This run uses the IHP SG13G2 PDK with a modified .lib file. The gates' delay, capacitance and power values were changed, so the results differ from those of the original IHP SG13G2. The other PDK files (.lef, .gds, wire RC) are unchanged.

===== src/rtl/alu_pkg.sv =====
// Shared definitions for the handshaked multi-cycle ALU: opcodes, FSM encoding,
// flag bit positions and the divider sign fix-up record.
package alu_pkg;

  localparam logic [3:0] OP_ADD  = 4'h0;
  localparam logic [3:0] OP_SUB  = 4'h1;
  localparam logic [3:0] OP_MUL  = 4'h2;
  localparam logic [3:0] OP_DIV  = 4'h3;
  localparam logic [3:0] OP_AND  = 4'h4;
  localparam logic [3:0] OP_OR   = 4'h5;
  localparam logic [3:0] OP_NAND = 4'h6;
  localparam logic [3:0] OP_NOR  = 4'h7;
  localparam logic [3:0] OP_XOR  = 4'h8;
  localparam logic [3:0] OP_XNOR = 4'h9;
  localparam logic [3:0] OP_EQ   = 4'hA;
  localparam logic [3:0] OP_GT   = 4'hB;
  localparam logic [3:0] OP_LT   = 4'hC;
  localparam logic [3:0] OP_SRL  = 4'hD;
  localparam logic [3:0] OP_SLL  = 4'hE;
  localparam logic [3:0] OP_SRA  = 4'hF;

  localparam logic [1:0] ST_IDLE = 2'd0;
  localparam logic [1:0] ST_DIV  = 2'd1;
  localparam logic [1:0] ST_DONE = 2'd2;

  localparam int FLG_Z  = 0;
  localparam int FLG_C  = 1;
  localparam int FLG_V  = 2;
  localparam int FLG_DZ = 3;

  // Sign information kept while the unsigned divider core iterates.
  typedef struct packed {
    logic sgn;
    logic q_neg;
    logic r_neg;
  } div_fix_t;

endpackage


===== src/rtl/alu_div_iter.sv =====
// Unsigned restoring divider: one quotient bit per cycle for W cycles. The final
// step's quotient/remainder are presented combinationally while done is high.
module alu_div_iter #(
  parameter int W = 8
) (
  input  logic         CLK,
  input  logic         RST,
  input  logic         start,
  input  logic [W-1:0] dividend,
  input  logic [W-1:0] divisor,
  output logic         busy,
  output logic         done,
  output logic [W-1:0] quotient,
  output logic [W-1:0] remainder
);

  localparam int CW = $clog2(W);

  logic [W-1:0]  rem_q, quo_q, dvs_q;
  logic [CW-1:0] cnt_q;
  logic          busy_q;
  logic [W:0]    partial, diff;
  logic          fits;

  // NOTE: every signal written here gets a value on every path, so no latch is inferred.
  always_comb begin
    partial   = {rem_q, quo_q[W-1]};
    diff      = partial - {1'b0, dvs_q};
    fits      = ~diff[W];
    remainder = fits ? diff[W-1:0] : partial[W-1:0];
    quotient  = {quo_q[W-2:0], fits};
  end

  assign busy = busy_q;
  assign done = busy_q && (cnt_q == CW'(W - 1));

  // NOTE: state registers use non-blocking assignments so all updates see pre-edge values.
  always_ff @(posedge CLK or negedge RST) begin
    if (!RST) begin
      rem_q  <= '0;
      quo_q  <= '0;
      dvs_q  <= '0;
      cnt_q  <= '0;
      busy_q <= 1'b0;
    end else if (start) begin
      rem_q  <= '0;
      quo_q  <= dividend;
      dvs_q  <= divisor;
      cnt_q  <= '0;
      busy_q <= 1'b1;
    end else if (busy_q) begin
      rem_q <= remainder;
      quo_q <= quotient;
      cnt_q <= cnt_q + CW'(1);
      if (done) busy_q <= 1'b0;
    end
  end

endmodule


===== src/rtl/alu_hs_multicycle.sv =====
// Handshaked ALU with signed mode, flags and an iterative divider; single-cycle ops
// are registered at acceptance, division results when the divider finishes.
module alu_hs_multicycle
  import alu_pkg::*;
#(
  parameter int W    = 8,
  parameter int SH_W = $clog2(W)
) (
  input  logic           CLK,
  input  logic           RST,
  input  logic [W-1:0]   A,
  input  logic [W-1:0]   B,
  input  logic [3:0]     ALU_FUN,
  input  logic           SIGNED_MD,
  input  logic           IN_VALID,
  output logic           IN_READY,
  output logic [2*W-1:0] ALU_OUT,
  output logic [3:0]     FLAGS,
  output logic           OUT_VALID,
  input  logic           OUT_READY
);

  logic [1:0]     state_q;
  logic [2*W-1:0] alu_out_q;
  logic [3:0]     flags_q;
  div_fix_t       fix_q, fix_n;

  logic           accept, is_div, div_busy, div_done, div_v;
  logic [W-1:0]   a_mag, b_mag, add_lo, q_mag, r_mag, q_fix, r_fix;
  logic [2*W-1:0] a_ext, b_ext, res;
  logic [3:0]     flg, div_flg;
  logic [SH_W-1:0] sh;

  assign IN_READY  = (state_q == ST_IDLE) && !div_busy;
  assign OUT_VALID = (state_q == ST_DONE);
  assign ALU_OUT   = alu_out_q;
  assign FLAGS     = flags_q;

  assign accept = IN_VALID && IN_READY;
  assign is_div = (ALU_FUN == OP_DIV) && (B != '0);
  assign sh     = B[SH_W-1:0];
  assign a_ext  = SIGNED_MD ? {{W{A[W-1]}}, A} : {{W{1'b0}}, A};
  assign b_ext  = SIGNED_MD ? {{W{B[W-1]}}, B} : {{W{1'b0}}, B};
  assign a_mag  = (SIGNED_MD && A[W-1]) ? -A : A;
  assign b_mag  = (SIGNED_MD && B[W-1]) ? -B : B;
  assign add_lo = A + B;

  always_comb begin
    fix_n.sgn   = SIGNED_MD;
    fix_n.q_neg = SIGNED_MD && (A[W-1] ^ B[W-1]);
    fix_n.r_neg = SIGNED_MD && A[W-1];
  end

  // Single-cycle datapath; the extended operands give exact 2W add/sub/mul/compare.
  always_comb begin
    res = '0;
    flg = '0;
    case (ALU_FUN)
      OP_ADD: begin
        res        = a_ext + b_ext;
        flg[FLG_C] = add_lo < A;
        flg[FLG_V] = SIGNED_MD && (res[W] ^ res[W-1]);
      end
      OP_SUB: begin
        res        = a_ext - b_ext;
        flg[FLG_C] = A < B;
        flg[FLG_V] = SIGNED_MD && (res[W] ^ res[W-1]);
      end
      OP_MUL:  res = a_ext * b_ext;
      OP_DIV:  flg[FLG_DZ] = 1'b1;
      OP_AND:  res[W-1:0] = A & B;
      OP_OR:   res[W-1:0] = A | B;
      OP_NAND: res[W-1:0] = ~(A & B);
      OP_NOR:  res[W-1:0] = ~(A | B);
      OP_XOR:  res[W-1:0] = A ^ B;
      OP_XNOR: res[W-1:0] = ~(A ^ B);
      OP_EQ:   res[1:0] = (A == B) ? 2'd1 : 2'd0;
      OP_GT:   res[1:0] = ($signed(a_ext) > $signed(b_ext)) ? 2'd2 : 2'd0;
      OP_LT:   res[1:0] = ($signed(a_ext) < $signed(b_ext)) ? 2'd3 : 2'd0;
      OP_SRL:  res[W-1:0] = A >> sh;
      OP_SLL:  res = {{W{1'b0}}, A} << sh;
      OP_SRA:  res[W-1:0] = $signed(A) >>> sh;
      default: res = '0;
    endcase
    flg[FLG_Z] = (res == '0);
  end

  alu_div_iter #(.W(W)) u_div (
    .CLK       (CLK),
    .RST       (RST),
    .start     (accept && is_div),
    .dividend  (a_mag),
    .divisor   (b_mag),
    .busy      (div_busy),
    .done      (div_done),
    .quotient  (q_mag),
    .remainder (r_mag)
  );

  // Only -2^(W-1) / -1 yields a non-negated quotient magnitude with the top bit set.
  assign q_fix = fix_q.q_neg ? -q_mag : q_mag;
  assign r_fix = fix_q.r_neg ? -r_mag : r_mag;
  assign div_v = fix_q.sgn && !fix_q.q_neg && q_mag[W-1];

  always_comb begin
    div_flg         = '0;
    div_flg[FLG_V]  = div_v;
    div_flg[FLG_Z]  = ({r_fix, q_fix} == '0);
  end

  always_ff @(posedge CLK or negedge RST) begin
    if (!RST) begin
      state_q   <= ST_IDLE;
      alu_out_q <= '0;
      flags_q   <= '0;
      fix_q     <= '0;
    end else begin
      case (state_q)
        ST_IDLE: if (accept) begin
          fix_q <= fix_n;
          if (is_div) begin
            state_q <= ST_DIV;
          end else begin
            alu_out_q <= res;
            flags_q   <= flg;
            state_q   <= ST_DONE;
          end
        end
        ST_DIV: if (div_done) begin
          alu_out_q <= {r_fix, q_fix};
          flags_q   <= div_flg;
          state_q   <= ST_DONE;
        end
        ST_DONE: if (OUT_READY) state_q <= ST_IDLE;
        default: state_q <= ST_IDLE;
      endcase
    end
  end

endmodule


===== config.mk =====
export PLATFORM = ihp-sg13g2
export DESIGN_NAME = alu_hs_multicycle
export DESIGN_NICKNAME = d
export VERILOG_FILES = /design/src/rtl/alu_pkg.sv /design/src/rtl/alu_div_iter.sv /design/src/rtl/alu_hs_multicycle.sv
export SDC_FILE = /design/constraint.sdc
export NUM_CORES = 1
export LEC_CHECK = 0
export ABC_AREA = 1
export BUFFER_PORTS_ARGS = -buffer_cell sg13g2_buf_2
export CAP_MARGIN = 0
export CORE_MARGIN = 20
export CORE_UTILIZATION = 41
export CTS_BUF_LIST = sg13g2_buf_4 sg13g2_buf_8 sg13g2_buf_16
export DETAILED_ROUTE_END_ITERATION = 16
export GPL_ROUTABILITY_DRIVEN = 0
export GPL_TIMING_DRIVEN = 0
export LIB_FILES = /design/modified/sg13g2_stdcell_typ_1p20V_25C.lib
export PLACE_DENSITY = 0.67
export RECOVER_POWER = 100
export SLEW_MARGIN = 20
export SYNTH_ARGS = -nofsm -noshare
export SYNTH_HDL_FRONTEND = slang
export SYNTH_SLANG_ARGS = --single-unit

===== constraint.sdc =====
create_clock -name CLK -period 4.4 [get_ports CLK]
set_input_delay 0.88 -clock CLK [delete_from_list [all_inputs] [get_ports CLK]]
set_output_delay 0.88 -clock CLK [all_outputs]
set_load 0.05 [all_outputs]

===== ihp-sg13g2_excerpts/config.mk =====
# Some lines of ihp-sg13g2/config.mk
# A value set with ?= is a default, which the design's own settings replace.
export DONT_USE_CELLS += \
sg13g2_lgcp_1 \
sg13g2_sighold \
sg13g2_slgcp_1 \
sg13g2_dfrbp_2
export MIN_ROUTING_LAYER    ?= Metal2
export MAX_ROUTING_LAYER    ?= Metal5

===== ihp-sg13g2_excerpts/tech.lef =====
# Some lines of ihp-sg13g2/lef/sg13g2_tech.lef
LAYER Metal1
  TYPE ROUTING ;
  DIRECTION HORIZONTAL ;
  PITCH 0.42 ;
  WIDTH 0.16 ;
END Metal1
LAYER Metal2
  TYPE ROUTING ;
  DIRECTION VERTICAL ;
  PITCH 0.48 ;
  WIDTH 0.20 ;
END Metal2
LAYER Metal3
  TYPE ROUTING ;
  DIRECTION HORIZONTAL ;
  PITCH 0.42 ;
  WIDTH 0.20 ;
END Metal3
LAYER Metal4
  TYPE ROUTING ;
  DIRECTION VERTICAL ;
  PITCH 0.48 ;
  WIDTH 0.20 ;
END Metal4
LAYER Metal5
  TYPE ROUTING ;
  DIRECTION HORIZONTAL ;
  PITCH 0.42 ;
  WIDTH 0.20 ;
END Metal5
# Some lines of ihp-sg13g2/lef/sg13g2_stdcell.lef
SITE CoreSite
  CLASS CORE ;
  SIZE 0.48 BY 3.78 ;
END CoreSite

===== ihp-sg13g2_excerpts/setRC.tcl =====
# Some lines of ihp-sg13g2/setRC.tcl
# kohm/um and pF/um, for estimates until the routed wires are extracted.
set_layer_rc -layer Metal2 -resistance 2.53519E-03 -capacitance 1.69121E-04
set_layer_rc -layer Metal3 -resistance 1.54329E-03 -capacitance 1.82832E-04
set_layer_rc -layer Metal4 -resistance 6.31424E-04 -capacitance 1.66454E-04
set_layer_rc -layer Metal5 -resistance 6.84051E-04 -capacitance 8.57431E-05
set_wire_rc -signal -resistance 2.07259E-03 -capacitance 1.73072E-04
set_wire_rc -clock -resistance 2.48603E-03 -capacitance 1.44812E-04

===== ihp-sg13g2_excerpts/modified/cells.lib =====
/* Modified .lib (not the original IHP SG13G2 values) */
/* An excerpt, not the whole library; the values are the modified ones that the flow read. Cells:
   for some kinds of gate, the type with the most total area after synthesis (run 1). It also covers
   part of the worst setup path after layout (run 1). Delay tables are given for some arcs of that
   path, cut to the rows and columns near its slews and loads. Where several tables fit an arc's
   edges, the slowest sets its delay; tables that set no delay on this path are left out. Further
   tables are examples, with their first few index points only. Everything else is left out. */
/* /design/modified/sg13g2_stdcell_typ_1p20V_25C.lib (modified) */
library (sg13g2_stdcell_typ_1p20V_25C) {
  delay_model : table_lookup;
  capacitive_load_unit (1,pf);
  leakage_power_unit : "1pW";
  time_unit : "1ns";
  voltage_unit : "1V";
  input_threshold_pct_fall : 50;
  input_threshold_pct_rise : 50;
  nom_voltage : 1.2;
  output_threshold_pct_fall : 50;
  output_threshold_pct_rise : 50;
  slew_lower_threshold_pct_fall : 20;
  slew_lower_threshold_pct_rise : 20;
  slew_upper_threshold_pct_fall : 80;
  slew_upper_threshold_pct_rise : 80;
  power_lut_template (POWER_7x7ds1) {
    variable_1 : input_transition_time;
    variable_2 : total_output_net_capacitance;
  }
  lu_table_template (TIMING_DELAY_7x7ds1) {
    variable_1 : input_net_transition;
    variable_2 : total_output_net_capacitance;
  }
  power_lut_template (passive_POWER_7x1ds1) {
    variable_1 : input_transition_time;
  }
  cell (sg13g2_a21oi_1) {
    area : 9.072;
    cell_leakage_power : 76.6996;
    pin (Y) {
      direction : "output";
      function : "!((A1*A2)+B1)";
      timing () {
        related_pin : "A1";
        timing_sense : negative_unate;
        timing_type : combinational;
        cell_rise (TIMING_DELAY_7x7ds1) {
          index_1 ("0.0186, 0.0966, 0.174");
          index_2 ("0.001, 0.0234, 0.039");
          values ( \
            "0.0586378, 0.223379, 0.33592", \
            "0.0908097, 0.263952, 0.377024", \
            "0.108421, 0.298065, 0.412575" \
          );
        }
      }
    }
    pin (A1) {
      direction : "input";
      capacitance : 0.00262211;
    }
    pin (A2) {
      direction : "input";
      capacitance : 0.00265306;
    }
    pin (B1) {
      direction : "input";
      capacitance : 0.00250411;
    }
  }
  cell (sg13g2_and2_1) {
    area : 9.072;
    cell_leakage_power : 70.1811;
    pin (X) {
      direction : "output";
      function : "(A*B)";
      timing () {
        related_pin : "A";
        timing_sense : positive_unate;
        timing_type : combinational;
        cell_rise (TIMING_DELAY_7x7ds1) {
          index_1 ("0.0186, 0.0966, 0.174");
          index_2 ("0.001, 0.0234");
          values ( \
            "0.0656345, 0.133731", \
            "0.0975023, 0.166563", \
            "0.118415, 0.188293" \
          );
        }
      }
    }
    pin (A) {
      direction : "input";
      capacitance : 0.00216118;
    }
    pin (B) {
      direction : "input";
      capacitance : 0.0021557;
    }
  }
  cell (sg13g2_buf_16) {
    area : 45.36;
    pin (X) {
      direction : "output";
      function : "A";
      timing () {
        related_pin : "A";
        timing_sense : positive_unate;
        timing_type : combinational;
        cell_rise (TIMING_DELAY_7x7ds1) {
          index_1 ("0.0186, 0.0966");
          index_2 ("0.001, 0.3744, 0.624");
          values ( \
            "0.0671635, 0.15593, 0.208804", \
            "0.112332, 0.202531, 0.255293" \
          );
        }
      }
    }
    pin (A) {
      direction : "input";
      capacitance : 0.0179024;
    }
  }
  cell (sg13g2_buf_8) {
    area : 23.5872;
    cell_leakage_power : 311.711;
    pin (X) {
      direction : "output";
      function : "A";
    }
    pin (A) {
      direction : "input";
      capacitance : 0.00899407;
    }
  }
  cell (sg13g2_dfrbpq_1) {
    area : 48.9888;
    cell_leakage_power : 275.679;
    pin (Q) {
      direction : "output";
      function : "IQ";
      timing () {
        related_pin : "CLK";
        timing_sense : non_unate;
        timing_type : rising_edge;
        cell_rise (TIMING_DELAY_7x7ds1) {
          index_1 ("0.0186, 0.0966, 0.174");
          index_2 ("0.001, 0.0234");
          values ( \
            "0.206332, 0.292454", \
            "0.255926, 0.342807", \
            "0.289809, 0.37653" \
          );
        }
      }
    }
    pin (CLK) {
      direction : "input";
      capacitance : 0.00246502;
      internal_power () {
        rise_power (passive_POWER_7x1ds1) {
          index_1 ("0.0186, 0.0966, 0.174");
          values ( \
            "0.0151341, 0.0146049, 0.0146411" \
          );
        }
      }
    }
    pin (D) {
      direction : "input";
      capacitance : 0.00126346;
    }
    pin (RESET_B) {
      direction : "input";
      capacitance : 0.00452713;
    }
    ff (IQ,IQN) {
      clear : "RESET_B'";
      clocked_on : "CLK";
      next_state : "D";
    }
  }
  cell (sg13g2_inv_1) {
    area : 5.4432;
    cell_leakage_power : 27.7214;
    pin (Y) {
      direction : "output";
      function : "!(A)";
      internal_power () {
        related_pin : "A";
        rise_power (POWER_7x7ds1) {
          index_1 ("0.0186, 0.0966, 0.174");
          index_2 ("0.001, 0.0234, 0.039");
          values ( \
            "0.00247494, 0.00318262, 0.00317289", \
            "0.00247421, 0.00278869, 0.00291364", \
            "0.00277328, 0.00269789, 0.00277338" \
          );
        }
      }
    }
    pin (A) {
      direction : "input";
      capacitance : 0.0026954;
    }
  }
  cell (sg13g2_inv_4) {
    area : 10.8864;
    pin (Y) {
      direction : "output";
      function : "!(A)";
      timing () {
        related_pin : "A";
        timing_sense : negative_unate;
        timing_type : combinational;
        cell_fall (TIMING_DELAY_7x7ds1) {
          index_1 ("0.0186, 0.0966");
          index_2 ("0.001, 0.0936, 0.156");
          values ( \
            "0.0148008, 0.065624, 0.0973181", \
            "0.0291021, 0.107086, 0.141565" \
          );
        }
      }
    }
    pin (A) {
      direction : "input";
      capacitance : 0.0105478;
    }
  }
  cell (sg13g2_mux2_1) {
    area : 18.144;
    cell_leakage_power : 169.974;
    pin (X) {
      direction : "output";
      function : "(!S*A0)+(S*A1)";
      timing () {
        related_pin : "A0";
        timing_sense : positive_unate;
        timing_type : combinational;
        cell_rise (TIMING_DELAY_7x7ds1) {
          index_1 ("0.0186, 0.0966");
          index_2 ("0.001, 0.0234");
          values ( \
            "0.125975, 0.238582", \
            "0.182603, 0.295741" \
          );
        }
      }
    }
    pin (A0) {
      direction : "input";
      capacitance : 0.00294738;
    }
    pin (A1) {
      direction : "input";
      capacitance : 0.00305769;
    }
    pin (S) {
      direction : "input";
      capacitance : 0.00535333;
    }
  }
  cell (sg13g2_nand2_1) {
    area : 7.2576;
    cell_leakage_power : 47.1224;
    pin (Y) {
      direction : "output";
      function : "!(A*B)";
      internal_power () {
        related_pin : "B";
        rise_power (POWER_7x7ds1) {
          index_1 ("0.0186, 0.0966");
          index_2 ("0.001, 0.0234, 0.039");
          values ( \
            "0.00251278, 0.00270283, 0.00267104", \
            "0.00231626, 0.00252747, 0.00253417" \
          );
        }
      }
    }
    pin (A) {
      direction : "input";
      capacitance : 0.0026262;
    }
    pin (B) {
      direction : "input";
      capacitance : 0.00271009;
    }
  }
  cell (sg13g2_nand3_1) {
    area : 9.072;
    pin (Y) {
      direction : "output";
      function : "!(A*B*C)";
      timing () {
        related_pin : "A";
        timing_sense : negative_unate;
        timing_type : combinational;
        cell_fall (TIMING_DELAY_7x7ds1) {
          index_1 ("0.0186, 0.0966");
          index_2 ("0.001, 0.0234, 0.039");
          values ( \
            "0.0522762, 0.214489, 0.325234", \
            "0.0826105, 0.258326, 0.369702" \
          );
        }
      }
    }
    pin (A) {
      direction : "input";
      capacitance : 0.00262059;
    }
    pin (B) {
      direction : "input";
      capacitance : 0.00273864;
    }
    pin (C) {
      direction : "input";
      capacitance : 0.00271104;
    }
  }
  cell (sg13g2_nor2_1) {
    area : 7.2576;
    cell_leakage_power : 66.3388;
    pin (Y) {
      direction : "output";
      function : "!(A+B)";
      timing () {
        related_pin : "A";
        timing_sense : negative_unate;
        timing_type : combinational;
        cell_rise (TIMING_DELAY_7x7ds1) {
          index_1 ("0.0186, 0.0966, 0.174");
          index_2 ("0.001, 0.0234, 0.039");
          values ( \
            "0.0536933, 0.221334, 0.336251", \
            "0.0839816, 0.261171, 0.376475", \
            "0.100439, 0.295931, 0.412705" \
          );
        }
      }
    }
    pin (A) {
      direction : "input";
      capacitance : 0.00331434;
    }
    pin (B) {
      direction : "input";
      capacitance : 0.00318178;
    }
  }
  cell (sg13g2_o21ai_1) {
    area : 9.072;
    cell_leakage_power : 69.652;
    pin (Y) {
      direction : "output";
      function : "!((A1+A2)*B1)";
      timing () {
        related_pin : "A1";
        timing_sense : negative_unate;
        timing_type : combinational;
        cell_rise (TIMING_DELAY_7x7ds1) {
          index_1 ("0.0186, 0.0966");
          index_2 ("0.001, 0.0234");
          values ( \
            "0.104273, 0.348858", \
            "0.148743, 0.39941" \
          );
        }
      }
    }
    pin (A1) {
      direction : "input";
      capacitance : 0.00337155;
    }
    pin (A2) {
      direction : "input";
      capacitance : 0.0033406;
    }
    pin (B1) {
      direction : "input";
      capacitance : 0.00320963;
    }
  }
  cell (sg13g2_xnor2_1) {
    area : 14.5152;
    cell_leakage_power : 165.552;
    pin (Y) {
      direction : "output";
      function : "!(A^B)";
      timing () {
        related_pin : "B";
        timing_sense : positive_unate;
        timing_type : combinational;
        when : "A";
        cell_rise (TIMING_DELAY_7x7ds1) {
          index_1 ("0.174, 0.3294");
          index_2 ("0.001, 0.0234");
          values ( \
            "0.19712, 0.309264", \
            "0.245969, 0.362159" \
          );
        }
      }
      timing () {
        related_pin : "B";
        timing_sense : non_unate;
        timing_type : combinational;
        cell_rise (TIMING_DELAY_7x7ds1) {
          index_1 ("0.0966, 0.174, 0.3294");
          index_2 ("0.001, 0.0234, 0.039");
          values ( \
            "0.122211, 0.350281, 0.496588", \
            "0.150963, 0.405805, 0.553682", \
            "0.189877, 0.503007, 0.664534" \
          );
        }
      }
    }
    pin (A) {
      direction : "input";
      capacitance : 0.00489096;
    }
    pin (B) {
      direction : "input";
      capacitance : 0.00442683;
    }
  }
}

# results with the modified .lib
Word level (Yosys, flattened, before mapping)
Cells that the tools add are included.
Word-level totals
  bits in registers: 53
  input port bits: 25
Cells by class
  add/subtract/negate cells: 9
  multiply operators: 1
  magnitude comparators: 4
  equal/unequal tests: 23
  shifts and indexed selects: 3
  multiplexer cells: 37
  bitwise operators: 10
  reductions and logical operators: 24
Operators with widths (count)
  two-way mux 16 bit: 5
  two-way mux 8 bit: 9
  one-hot mux 6 bit (12 select lines): 1
  equality test 4 bit, second input constant: 8
  logical NOT 16 bit: 2
  negator 8 bit: 4
  one-hot mux 16 bit (2 select lines): 1
  one-hot mux 8 bit (4 select lines): 1
  one-hot mux 2 bit (15 select lines): 1
  inverter 8 bit: 3
  adder 16 bit: 1
  equality test 4 x 3 -> 1 bit, second input constant: 4
  greater-than comparator 16 bit: 1
  less-than comparator 16 bit: 1
  less-than comparator 8 bit: 2
  multiplier 16 x 16 -> 16 bit: 1
  << shifter 8 x 3 -> 16 bit: 1
  subtractor 16 bit: 1
  logical AND 1 bit: 12
  two-way mux 2 bit: 6
  two-way mux 4 bit: 3
  subtractor 9 x 8 -> 9 bit: 1
  adder 8 bit: 1
  AND 8 bit: 1
  other kinds (28): 40

Logic depth before layout (Yosys ltp)
Gate-level depths: netlist (run 1).
  depth after elaboration: 8
  depth in mapped cells: 42
  depth with buffers taken out: 40

Hierarchy
A second synthesis (run 1) with hierarchy kept.
Unflattened totals
  cells, all modules: 1914
  area total of the unflattened synthesis: 18522.8 µm²
By module, submodules not included
  alu_hs_multicycle: times used 1, cells each 1711, area an instance 15618.0 µm²
  alu_div_iter: times used 1, cells each 203, area an instance 2904.8 µm²

Least setup slack after synthesis (run 1)
OpenSTA, ideal clock, no wires.
  path kind: input to register
  start point: input A[4]
  end point: register alu_out_q[15] (netlist: ALU_OUT[15])
  library setup time: 0.159 ns
  arrival: 3.569 ns
  required time: 4.241 ns
  path slack: 0.672 ns
  stages: 36
  path buffers: 6
  path through: buf_8 -> nand2_1 -> buf_4 -> inv_1 -> nand3_1 -> buf_2 -> and2_1 -> buf_2 -> inv_2 -> nand3_1 -> nand3_1 -> nand3_1 -> buf_2 -> nand3_1 -> buf_2 -> nand3_1 -> nand2_1 -> nand2_1 -> nand2_2 -> nand2_1 -> a21oi_1 -> nand2b_2 -> nand2_2 -> inv_2 -> nand3_1 -> nand2_2 -> nand2_2 -> nand2b_2 -> nand3b_1 -> nand2_2 -> nand2_1 -> nand2_1 -> nand3_1 -> nand2_2 -> nand2_2 -> nand2_2
Between the ends
  cells in the longest elaborated chain, start to end: 6
Ends and longest elaborated chain
  start: declaration: line alu_hs_multicycle.sv:11  | input logic [W-1:0] A,
  two-way mux 16 bit: line alu_hs_multicycle.sv:42  | assign a_ext = SIGNED_MD ? {{W{A[W-1]}}, A} : {{W{1'b0}}, A};
  multiplier 16 x 16 -> 16 bit (tied with other cells): line alu_hs_multicycle.sv:69  | OP_MUL: res = a_ext * b_ext;
  one-hot mux 8 bit (4 select lines) *: line alu_hs_multicycle.sv:58  | case (ALU_FUN)
  two-way mux 16 bit *: line alu_hs_multicycle.sv:121  | if (is_div) begin
  two-way mux 16 bit *: line alu_hs_multicycle.sv:119  | ST_IDLE: if (accept) begin
  one-hot mux 16 bit (2 select lines) *: line alu_hs_multicycle.sv:118  | case (state_q)
  end signal: assignment: line alu_hs_multicycle.sv:124  | alu_out_q <= res;
  end signal: assignment: line alu_hs_multicycle.sv:130  | alu_out_q <= {r_fix, q_fix};
  end: declaration: line alu_hs_multicycle.sv:24  | logic [2*W-1:0] alu_out_q;
Every way passes the cells marked *; elsewhere a longest branch is shown, timed or not. The select of a mux whose other input is x is not followed.
A chain may end at the register's enable or synchronous reset.

Worst setup path after layout (run 1)
  start point: input SIGNED_MD
  end point: register alu_out_q[14] (netlist: ALU_OUT[14])
Between the ends
  cells in the longest elaborated chain, start to end: 6
Ends and longest elaborated chain
  start: declaration: line alu_hs_multicycle.sv:14  | input logic SIGNED_MD,
  two-way mux 16 bit (on tied branches): line alu_hs_multicycle.sv:42, alu_hs_multicycle.sv:43
  multiplier 16 x 16 -> 16 bit (tied with other cells): line alu_hs_multicycle.sv:69
  one-hot mux 8 bit (4 select lines) *: line alu_hs_multicycle.sv:58
  two-way mux 16 bit *: line alu_hs_multicycle.sv:121
  two-way mux 16 bit *: line alu_hs_multicycle.sv:119
  one-hot mux 16 bit (2 select lines) *: line alu_hs_multicycle.sv:118
Marked as above.

The excerpt's cells in the synthesized netlist (run 1)
Cells by type
  nand2_1: count 520, area 3774.0 µm²
  dfrbpq_1: count 53, area 2596.4 µm²
  nand3_1: count 235, area 2131.9 µm²
  inv_1: count 310, area 1687.4 µm²
  o21ai_1: count 134, area 1215.6 µm²
  xnor2_1: count 62, area 899.9 µm²
  a21oi_1: count 88, area 798.3 µm²
  nor2_1: count 83, area 602.4 µm²
  buf_8: count 23, area 542.5 µm²
  and2_1: count 18, area 163.3 µm²
  buf_16: count 3, area 136.1 µm²
  inv_4: count 5, area 54.4 µm²
  mux2_1: count 3, area 54.4 µm²
  types not in the excerpt (21): count 364, area 3864.3 µm²
  all cells: count 1901, area 18521.1 µm²

Worst setup path after layout (run 1), arc by arc
Extracted parasitics: loads include the wires, and delays are computed at the effective capacitance, not at the whole load.
Start of the path
  path kind: input to register
  arrival at the input port: 0.8800 ns
Arc by arc
  buf_16: pins A->X, edge in and out rise->rise, wire delay to the input 0.0004 ns, input transition 0.0009 ns, load 0.0341 pF, cell delay 0.0645 ns
  buf_16: pins A->X, edge in and out rise->rise, wire delay to the input 0.0013 ns, input transition 0.0256 ns, load 0.0315 pF, cell delay 0.0784 ns
  nand2_2: pins A->Y, edge in and out rise->fall, wire delay to the input 0.0003 ns, input transition 0.0262 ns, load 0.0105 pF, cell delay 0.0608 ns
  buf_8: pins A->X, edge in and out fall->fall, wire delay to the input 0.0002 ns, input transition 0.0539 ns, load 0.0237 pF, cell delay 0.1054 ns
  buf_16: pins A->X, edge in and out fall->fall, wire delay to the input 0.0003 ns, input transition 0.0302 ns, load 0.0839 pF, cell delay 0.0998 ns
  inv_16: pins A->Y, edge in and out fall->rise, wire delay to the input 0.0009 ns, input transition 0.0370 ns, load 0.0384 pF, cell delay 0.0271 ns
  nand2_2: pins A->Y, edge in and out rise->fall, wire delay to the input 0.0006 ns, input transition 0.0197 ns, load 0.0098 pF, cell delay 0.0563 ns
  o21ai_1: pins A1->Y, edge in and out fall->rise, wire delay to the input 0.0001 ns, input transition 0.0475 ns, load 0.0090 pF, cell delay 0.2083 ns
  xnor2_1: pins B->Y, edge in and out rise->rise, wire delay to the input 0.0001 ns, input transition 0.1893 ns, load 0.0146 pF, cell delay 0.3131 ns
  xnor2_1: pins B->Y, edge in and out rise->rise, wire delay to the input 0.0003 ns, input transition 0.2685 ns, load 0.0102 pF, cell delay 0.2942 ns
  xnor2_1: pins B->Y, edge in and out rise->rise, wire delay to the input 0.0001 ns, input transition 0.2360 ns, load 0.0045 pF, cell delay 0.2344 ns
  buf_2: pins A->X, edge in and out rise->rise, wire delay to the input 0.0000 ns, input transition 0.1620 ns, load 0.0196 pF, cell delay 0.1718 ns
  (+9 left out)
  nand2_1: pins B->Y, edge in and out rise->fall, wire delay to the input 0.0001 ns, input transition 0.0503 ns, load 0.0056 pF, cell delay 0.0775 ns
  nand2_2: pins A->Y, edge in and out fall->rise, wire delay to the input 0.0000 ns, input transition 0.0629 ns, load 0.0078 pF, cell delay 0.0510 ns
  nand3_1: pins B->Y, edge in and out rise->fall, wire delay to the input 0.0001 ns, input transition 0.0402 ns, load 0.0190 pF, cell delay 0.2038 ns
  nand2_2: pins A->Y, edge in and out fall->rise, wire delay to the input 0.0003 ns, input transition 0.2126 ns, load 0.0112 pF, cell delay 0.0932 ns
  inv_2: pins A->Y, edge in and out rise->fall, wire delay to the input 0.0000 ns, input transition 0.0756 ns, load 0.0038 pF, cell delay 0.0311 ns
  nand3_1: pins B->Y, edge in and out fall->rise, wire delay to the input 0.0000 ns, input transition 0.0198 ns, load 0.0036 pF, cell delay 0.0443 ns
  nand3_1: pins A->Y, edge in and out rise->fall, wire delay to the input 0.0000 ns, input transition 0.0582 ns, load 0.0126 pF, cell delay 0.1553 ns
  nand2_2: pins B->Y, edge in and out fall->rise, wire delay to the input 0.0003 ns, input transition 0.1764 ns, load 0.0139 pF, cell delay 0.1090 ns
  inv_4: pins A->Y, edge in and out rise->fall, wire delay to the input 0.0002 ns, input transition 0.0794 ns, load 0.0180 pF, cell delay 0.0390 ns
  nand2_2: pins A->Y, edge in and out fall->rise, wire delay to the input 0.0005 ns, input transition 0.0264 ns, load 0.0065 pF, cell delay 0.0363 ns
  nand2b_2: pins B->Y, edge in and out rise->fall, wire delay to the input 0.0001 ns, input transition 0.0609 ns, load 0.0079 pF, cell delay 0.0664 ns
  nand2_2: pins A->Y, edge in and out fall->rise, wire delay to the input 0.0001 ns, input transition 0.0503 ns, load 0.0017 pF, cell delay 0.0347 ns
At the end point
  arrival: 4.3653 ns
  required time: 4.4639 ns
  path slack: 0.0986 ns

# results with the modified .lib
==> results.yml, run 1 <==
grt:
  track_usage: 0.0938
  grt_start_max_net_pins: 9
  grt_pass1_wl_mm: 71.9
  grt_pass1_vias: 11300
  grt_remaining_overflow: 0
  antenna_found_initial: 0
synthesis:
  post_synth.cell_area_avg_sq_um: 9.74
  post_synth_instance_area_sq_um: 18500
  synthTopCellsByCount: "520 x sg13g2_nand2_1, 310 x sg13g2_inv_1, 235 x sg13g2_nand3_1, 134 x sg13g2_o21ai_1, 112 x sg13g2_nand2_2"
  synth-warning-count: 1
  synth_cell_types: 34
  post_synthesis_net_count: 1926
  synth-seq-cells: 53
  post-synth-top-count-cell: "sg13g2_nand2_1"
  synth.yosys.seq_area_share: 0.140
  synth_flop_cell: "sg13g2_dfrbpq_1"
  synthDominantCellAreaShare: 0.204
  synth_cells: 1901
  post-synth-top-area-cell: "sg13g2_nand2_1"
  synth.top_cells.by_area: "sg13g2_nand2_1 20%, sg13g2_dfrbpq_1 14%, sg13g2_nand3_1 12%"
run:
  maxCapViolations: 0
worst_setup_path:
  cpPeakStageDelay_ps: 310
  cp_max_fo: 8
  r2r_cells: 30
  path_common_cell: "sg13g2_nand2_2"
  cp_data_arrival_time_ps: 4370
  crit-reg2reg-launch: "u_div.rem_q[1]$_DFFE_PN0P_"
  critical-path-slowest-cell: "sg13g2_xnor2_1"
  critPathLaunchType: "input port"
  worst_ep_required_time_ps: 4460
  reg2reg_setup_slack_ps: 460
  crit_path_end_kind: "register"
  critical_path_class: "in2reg"
  rr_endpoint: "ALU_OUT[14]$_DFFE_PN0P_"
placed_design:
  setup_ws_pre_cts_ps: -673
  dpl.cell_count: 1987
  dpl.hpwl_mm: 39.4
  buffer_ports.inserted: 31
clocking:
  max-clock-path-buffers: 2
  cts_sinks: 53
  root_buf_cell: "sg13g2_buf_8"
  worst_setup_hold_path_clk_slew_ps: 40
  tritoncts: "done"
  clock_latency_late_sink_ps: 220
  cts_max_level: 3
  cts_inserted_buffers: 9
pwr:
  p_clk_frac: 0.094
  power_leakage_nw: 737
  power.net_switching_mw: 1.52
  ir_drop_mv: 7.21
  power_mw: 4.40
  p_seq_frac: 0.313
  internal_power_mw: 2.88
  swShare: 0.346
  pwr-share-comb: 0.593
  cellPowerDensity_nw_per_um2: 212
min_path:
  holdPathEnd: "FLAGS[2]$_DFFE_PN0P_"
  min_path_cells: 2
  hold_start: "FLAGS[2]$_DFFE_PN0P_"
  worstHoldPathType: "reg2reg"
floorplan:
  dieHeight_um: 253
  core_region_area_sq_um: 44100
  die_width_um: 253
  placementRows: 55
  floorplan.die_area_sq_um: 63800
  well_tap_cell_count: 0
  start_util: 0.420
  count_of_pins_on_the_block_boundary: 47
layout:
  multi_input_area_sq_um: 13000
  final_layout_size_suffix_gt1_frac: 0.168
  fin_nets: 2097
  finish.cell_count_without_fillers: 2073
  sequential_cell_area_sq_um: 2600
  filler_cell_count: 2915
  area_added_between_synthesis_and_finish_pct: 12.0
  diodes: 0
timing:
  drv_fanout: 0
  layout_min_cycle_time_ps: 4300
  layout_setup_ws_ps: 98.6
  fmaxAchievable_mhz: 232
  final_min_period_over_clock_period: 0.978
  worstMarginPinSlew_ps: 427
  setup-violations-final: 0
  final-max-slew-violation-count: 0
  hold_viol: 0
  timing.slew.headroom: 0.830
  worst_clock_skew_ps: 4.04
  rsz_0062_raised_after_global_routing: "yes"
routing:
  antenna_left: 0
  wire_per_inst_um: 22.9
  detailedRoute.firstIterationViolations: 768
  avgViaCountPerCell: 5.89
  drt_first_pass_iters: 5
  metal3WireLength_mm: 20.4
  drc: 0
  route.final.wire_length_mm: 47.4
  via_count: 12200
  metal2Wirelength_mm: 23.4
  metal4_wirelength_from_detailed_routing_mm: 3.42
run_status:
  outcome: "finished clean"
## per-layer routing
metal	vias up	part of all wire	track usage
Metal1	6297	-	-
Metal2	5383	0.49	0.228
Metal3	522	0.43	0.150
Metal4	16	0.072	0.00522
Metal5	-	0.0034	0.000321
## state kept, by name (all words and copies together) (netlist names)
name	flops
FLAGS	4
u_div.quo_q	8
u_div.cnt_q	3
state_q	2
u_div.rem_q	8
u_div.dvs_q	8
fix_q	3
ALU_OUT	16
u_div.busy	1
## through the flow
stage,area (sq um),utilization,setup TNS (ps),hold WS (ps)
after floorplan,18500,-,0,367
after global placement,18800,0.426,0,379
after detailed placement,19200,0.435,-4380,387
after CTS,19600,0.445,0,402
after global routing,20700,0.470,-893,424
final,20700,0.470,0,394
## worst max-delay path by stage
stage,start,endpoint,slack [ps],cells past startpoint
6_report,SIGNED_MD,ALU_OUT[14]$_DFFE_PN0P_,100,33
5_1_grt,SIGNED_MD,ALU_OUT[14]$_DFFE_PN0P_,-180,29
4_1_cts,B[2],FLAGS[0]$_DFFE_PN0P_,20,35
2_1_floorplan,A[4],ALU_OUT[15]$_DFFE_PN0P_,670,36
3_5_place_dp,SIGNED_MD,ALU_OUT[13]$_DFFE_PN0P_,-670,35
3_3_place_gp,B[2],FLAGS[0]$_DFFE_PN0P_,30,28
## power by group through the flow
stage | combinational, mW | clock [mW] | sequential [mW]
floorplan | 1.84 | 0 | 1.49
global placement | 2.37 | 0 | 1.39
detailed placement | 2.49 | 0 | 1.39
CTS | 2.51 | 0.414 | 1.38
global route | 2.84 | 0.437 | 1.40
finish | 2.61 | 0.413 | 1.38
## logic make-up after synthesis
logic type | Yosys count | synth area share
simple gates | 1089 | 0.494
buf+inv | 428 | 0.174
compound gates | 260 | 0.135
xor+xnor | 68 | 0.0533
flops | 53 | 0.140
mux | 3 | 0.00294
## cell usage in the layout (no fill, tap or decap), types with 53 or more instances in the layout
cell / n
sg13g2_nand2_1: 466
sg13g2_inv_1: 304
sg13g2_nand3_1: 235
sg13g2_nand2_2: 166
sg13g2_buf_1: 161
sg13g2_o21ai_1: 134
sg13g2_nor2_1: 77
sg13g2_a21oi_1: 76
sg13g2_xnor2_1: 62
sg13g2_dfrbpq_1: 53
## layout make-up
class,instances,share of cell area
clock inverter,3,0.000787
multi-input combinational,1420,0.627
sequential,53,0.125
clock buffer,9,0.0102
inverter,335,0.0933
timing repair buffer,165,0.0801
buffer,88,0.0633
## critical path, delay by kind of cell
family | cells | cell delay (ps)
buffers and inverters | 8 | 620
and+or+nand+nor | 20 | 1610
xor gates and xnor gates | 4 | 1030
AOI/OAI and AO/OA | 1 | 210
## repair_timing
| action | in CTS | in global routing |
|---|---|---|
| resized for setup | 23 | 129 |
| setup buffers | 12 | 67 |
| hold buffers | 0 | 0 |
| endpoints found under the hold margin | 0 | 0 |
| setup endpoints to repair | 9 | 9 |
| pin swaps | 11 | 100 |
Power figures use the tool's default switching activity.
==> inputs of run 2 (changes only) <==
Settings changed: CELL_PAD_IN_SITES_DETAIL_PLACEMENT set to 1, CELL_PAD_IN_SITES_GLOBAL_PLACEMENT set to 2, CORE_ASPECT_RATIO set to 1.25, CORE_UTILIZATION 41 to 37, PLACE_DENSITY 0.67 to 0.94.
Clock period 4.4 ns to 4.9 ns, I/O delays scaled along.
# results with the modified .lib
==> results.yml, run 2 (synthesized netlist as in run 1, its figures left out) <==
run_status:
  outcome: "finished clean"
clocking:
  tritoncts: "done"
  cts_max_level: 3
  root_buf_cell: "sg13g2_buf_8"
  worst_setup_hold_path_clk_slew_ps: 40
  max-clock-path-buffers: 2
  clock_latency_late_sink_ps: 220
  hold_buffers: 0
  cts_sinks: 53
  cts_inserted_buffers: 9
timing:
  hold_viol: 0
  setup-tns-final_ps: 0
  drv_fanout: 0
  final-max-slew-violation-count: 0
  setup-violations-final: 0
  worst_clock_skew_ps: 5.87
  holdWs_ps: 385
  final_min_period_over_clock_period: 0.934
  layout_min_cycle_time_ps: 4570
  timing.slew.headroom: 0.817
  worstMarginPinSlew_ps: 460
  fmaxAchievable_mhz: 219
pwr:
  pwr-share-comb: 0.590
  internal_power_mw: 2.52
  swShare: 0.358
  cellPowerDensity_nw_per_um2: 199
  power.net_switching_mw: 1.40
  p_seq_frac: 0.316
  power_leakage_nw: 801
  ir_drop_mv: 7.91
  power_mw: 3.92
  p_clk_frac: 0.094
worst_setup_path:
  cp_data_arrival_time_ps: 4590
  critical_path_buffers_and_inverters: 13
  critical_path.cell_chain: "buf_1 > buf_1 > buf_1 > buf_1 > buf_1 > buf_1 > nor2_1 > nand3_1 > inv_1 > nand2_1 > inv_1 > nand3_1 > nand2b_1 > nand3_1 > nand2b_1 > inv_1 > nand2_1 > buf_1 > inv_1 > buf_1 > buf_1 > o21ai_1 > o21ai_1"
  critical_path_class: "in2reg"
  critical-path-slowest-cell: "sg13g2_nor2_1"
  crit_path_end_kind: "register"
  critPathLaunchType: "input port"
  cp_max_fo: 8
  worst_ep_required_time_ps: 4920
  cpPeakStageDelay_ps: 310
  path_common_cell: "sg13g2_buf_1"
  crit_path_max_delay_family: "buffers and inverters"
layout:
  diodes: 0
  layout_commonest_cell: "sg13g2_nand2_1"
  fin_nets: 2049
  final_cell_mix: "517 x sg13g2_nand2_1, 313 x sg13g2_inv_1, 235 x sg13g2_nand3_1, 134 x sg13g2_o21ai_1, 116 x sg13g2_buf_1"
  number_of_flip_flops_under_the_largest_register_name: 16
  area_added_between_synthesis_and_finish_pct: 6.63
  final_design_area_no_fill_sq_um: 19700
  final_layout_size_suffix_gt1_frac: 0.136
routing:
  drc: 0
  metal4_wirelength_from_detailed_routing_mm: 3.34
  drt_first_pass_iters: 4
  metal3WireLength_mm: 19.5
  wire_per_inst_um: 26.0
  via_count: 12100
  route.final.wire_length_mm: 52.6
  avgViaCountPerCell: 5.95
  antenna_left: 0
  metal2Wirelength_mm: 29.7
  detailedRoute.firstIterationViolations: 713
grt:
  track_usage: 0.0978
  grt_pass1_vias: 12000
  grt_remaining_overflow: 0
  grt_pass1_wl_mm: 80.5
  antenna_found_initial: 0
  grt_start_max_net_pins: 9
min_path:
  worstHoldPathType: "reg2reg"
floorplan:
  die_width_um: 240
  placementRows: 65
  start_util: 0.378
  floorplan.die_area_sq_um: 69700
  count_of_pins_on_the_block_boundary: 47
  dieHeight_um: 290
  core_region_area_sq_um: 49100
  well_tap_cell_count: 0
placed_design:
  dpl.hpwl_mm: 45.4
  place_area_sq_um: 19200
  buffer_ports.inserted: 31
run:
  maxCapViolations: 0
==> run 2: cell type report <==
type,count,area [sq um]
Inverter,335,1910
Clock buffer,9,212
Multi-Input combinational cell,1420,12800
Clock inverter,3,16.3
Timing Repair Buffer,112,929
Fill cell,4109,29300
Buffer,93,1310
Sequential cell,53,2600
==> run 2: worst paths after layout <==
| path | from | end | slack (ps) | cells after the start |
|---|---|---|---|---|
| min in group asynchronous | RST | fix_q[1]$_DFFE_PN0P_ | 1310 | 2 |
| max in group asynchronous | RST | u_div.quo_q[4]$_DFFE_PN0P_ | 2950 | 4 |
| hold reg to reg | ALU_OUT[13]$_DFFE_PN0P_ | ALU_OUT[13]$_DFFE_PN0P_ | 380 | 2 |
| hold / removal | ALU_OUT[13]$_DFFE_PN0P_ | ALU_OUT[13]$_DFFE_PN0P_ | 380 | 2 |
| setup reg to reg | u_div.rem_q[0]$_DFFE_PN0P_ | ALU_OUT[14]$_DFFE_PN0P_ | 850 | 31 |
| setup / recovery | B[0] | ALU_OUT[2]$_DFFE_PN0P_ | 330 | 23 |
==> run 2: routing by layer <==
layer,vias to the layer above,track usage,share of wire
Metal1,6184,-,-
Metal2,5519,0.268,0.57
Metal3,347,0.131,0.37
Metal4,3,0.00860,0.064
Metal5,-,0,0.00044
==> run 2: tightest hold or removal path, stage by stage (launching register included) <==
cell	delay [ps]
sg13g2_dfrbpq_1	230
sg13g2_nand2_1	50
sg13g2_nand2_1	60
==> run 2: per-stage QoR <==
step | setup slack (ps) | std cells | utilization
finish | 325 | 2025 | 0.403
global route | -105 | 2025 | 0.403
CTS | 65.6 | 1999 | 0.396
detailed placement | -428 | 1986 | 0.391
global placement | 265 | 1932 | 0.383
floorplan | 1070 | 1901 | -
==> run 2: power by group through the flow <==
stage	clock network (mW)	registers (mW)	logic, mW
2_1_floorplan	0	1.34	1.65
3_3_place_gp	0	1.24	2.17
3_5_place_dp	0	1.25	2.30
4_1_cts	0.372	1.24	2.32
5_1_grt	0.386	1.25	2.53
6_report	0.370	1.24	2.31
==> run 2: what timing repair did <==
action                     in CTS  in global routing
resized for setup               5                 40
gates cloned                    0                  0
setup buffers                   1                 26
setup endpoints to repair       6                  8
pin swaps                       2                 23
==> inputs of run 3 (changes only) <==
Settings changed: CORE_UTILIZATION 37 to 34, PLACE_DENSITY 0.94 to 0.91.
Clock period 4.9 ns to 4.1 ns, I/O delays scaled along.
# results with the modified .lib
==> results.yml, run 3 (synthesized netlist as in run 1, its figures left out) <==
routing:
  drc: 0
  via_count: 12700
  wire_per_inst_um: 26.4
  route.final.wire_length_mm: 55.7
  antenna_left: 0
  avgViaCountPerCell: 6.01
  drt_first_pass_iters: 5
  detailedRoute.firstIterationViolations: 809
clocking:
  cts_sinks: 53
  clock_latency_late_sink_ps: 220
  worst_setup_hold_path_clk_slew_ps: 40
  cts_inserted_buffers: 9
  root_buf_cell: "sg13g2_buf_8"
  tritoncts: "done"
  max-clock-path-buffers: 2
  cts_max_level: 3
timing:
  rsz_0062_raised_after_global_routing: "yes"
  layout_min_cycle_time_ps: 4240
  hold_viol: 0
  worstMarginPinSlew_ps: 513
  worst_clock_skew_ps: 5.47
  final-max-slew-violation-count: 0
  final_min_period_over_clock_period: 1.03
  drv_fanout: 0
  setup-violations-final: 8
  timing.slew.headroom: 0.796
  layout_setup_ws_ps: -138
  fmaxAchievable_mhz: 236
grt:
  grt_start_max_net_pins: 9
  antenna_found_initial: 0
  grt_pass1_vias: 12000
  grt_remaining_overflow: 0
  grt_pass1_wl_mm: 82.3
  track_usage: 0.0947
worst_setup_path:
  crit_path_end_kind: "register"
  cpPeakStageDelay_ps: 230
  critical-path-slowest-cell: "sg13g2_xnor2_1"
  path_common_cell: "sg13g2_nand2_1"
  critical_path_class: "in2reg"
  critPathLaunchType: "input port"
  cp_max_fo: 8
  worst_ep_required_time_ps: 4170
  cp_data_arrival_time_ps: 4310
layout:
  fin_nets: 2134
  finish.cell_count_without_fillers: 2110
  final_cell_mix: "440 x sg13g2_nand2_1, 301 x sg13g2_inv_1, 235 x sg13g2_nand3_1, 193 x sg13g2_buf_1, 192 x sg13g2_nand2_2"
  number_of_flip_flops_under_the_largest_register_name: 16
  final_layout_size_suffix_gt1_frac: 0.186
  diodes: 0
  layout_commonest_cell: "sg13g2_nand2_1"
  area_added_between_synthesis_and_finish_pct: 14.2
  final_design_area_no_fill_sq_um: 21100
floorplan:
  dieHeight_um: 301
  count_of_pins_on_the_block_boundary: 47
  start_util: 0.346
  core_region_area_sq_um: 53500
  placementRows: 68
  well_tap_cell_count: 0
  floorplan.die_area_sq_um: 74900
  die_width_um: 249
run_status:
  outcome: "finished with violations"
  failed_checks: "setup timing"
pwr:
  p_seq_frac: 0.303
  power_leakage_nw: 895
  ir_drop_mv: 8.48
  swShare: 0.355
  power.net_switching_mw: 1.73
  internal_power_mw: 3.15
  cellPowerDensity_nw_per_um2: 231
  p_clk_frac: 0.091
  power_mw: 4.88
  pwr-share-comb: 0.606
placed_design:
  dpl.cell_count: 1987
  dpl.hpwl_mm: 45.9
  setup_ws_pre_cts_ps: -1100
  buffer_ports.inserted: 31
  place_area_sq_um: 19200
run:
  maxCapViolations: 0
min_path:
  worstHoldPathType: "reg2reg"
[run 3: cell count changes in the layout (fill, tap and decap cells not counted), moves of 4 or more]
cell / previous run / this run
sg13g2_nor2_2: 15 / 19
sg13g2_buf_16: 3 / 9
sg13g2_buf_4: 23 / 19
sg13g2_inv_2: 19 / 30
sg13g2_nand2_2: 115 / 192
sg13g2_buf_1: 116 / 193
sg13g2_nand2_1: 517 / 440
sg13g2_nor2_1: 81 / 77
sg13g2_a21oi_1: 80 / 68
sg13g2_buf_2: 38 / 33
sg13g2_buf_8: 33 / 44
sg13g2_a21oi_2: 14 / 26
sg13g2_inv_1: 313 / 301
[run 3: stage by stage]
stage / util / hold slack, ps / TNS, ps
after global placement: 0.351 / 371 / -1900
final: 0.395 / 393 / -290
after CTS: 0.380 / 400 / -74.4
after global routing: 0.395 / 421 / -6480
after floorplan: - / 367 / 0
after detailed placement: 0.359 / 383 / -12060
[run 3: worst paths after layout]
kind	slack (ps)	cells after the start	to	startpoint
max	-140	28	FLAGS[0]$_DFFE_PN0P_	B[1]
min	390	2	FLAGS[2]$_DFFE_PN0P_	FLAGS[2]$_DFFE_PN0P_
max reg2reg	90	31	FLAGS[0]$_DFFE_PN0P_	u_div.rem_q[0]$_DFFE_PN0P_
min reg2reg	390	2	FLAGS[2]$_DFFE_PN0P_	FLAGS[2]$_DFFE_PN0P_
max in group asynchronous	2090	5	ALU_OUT[9]$_DFFE_PN0P_	RST
min in group asynchronous	1030	2	u_div.quo_q[0]$_DFFE_PN0P_	RST
[run 3: per-layer routing]
| layer | track usage | wire, um |
|---|---|---|
| Metal2 | 0.264 | 31200 |
| Metal3 | 0.124 | 20100 |
| Metal4 | 0.00833 | 4400 |
| Metal5 | 0 | 22 |
[run 3: layout make-up]
cell class	count	area (sq um)
plain buffers	85	1240
clock buffers	9	212
clock inverters	3	16.3
fillers	4427	32400
inverters	335	1940
multi-input cells	1420	13200
flip-flops and latches	53	2600
repair buffers	205	1980
[run 3: worst max-delay path, delay by kind of cell]
| family | cells | cell delay, ps |
|---|---|---|
| simple gates | 17 | 1900 |
| compound gates | 5 | 780 |
| buf+inv | 5 | 580 |
| xor+xnor | 1 | 230 |
[run 3: timing repair]
item,4_1_cts,5_1_grt
hold endpoints to repair,0,0
hold buffers,0,0
setup buffers,58,63
gates resized for setup,107,97
pin swaps,70,93
setup endpoints to repair,13,27
[run 3: power by group through the flow]
| stage | registers (mW) | clock network (mW) | logic [mW] |
|---|---|---|---|
| after CTS | 1.48 | 0.451 | 2.86 |
| after global placement | 1.48 | 0 | 2.60 |
| final | 1.48 | 0.446 | 2.96 |
| after floorplan | 1.60 | 0 | 1.97 |
| after global routing | 1.49 | 0.464 | 3.22 |
| after detailed placement | 1.49 | 0 | 2.75 |
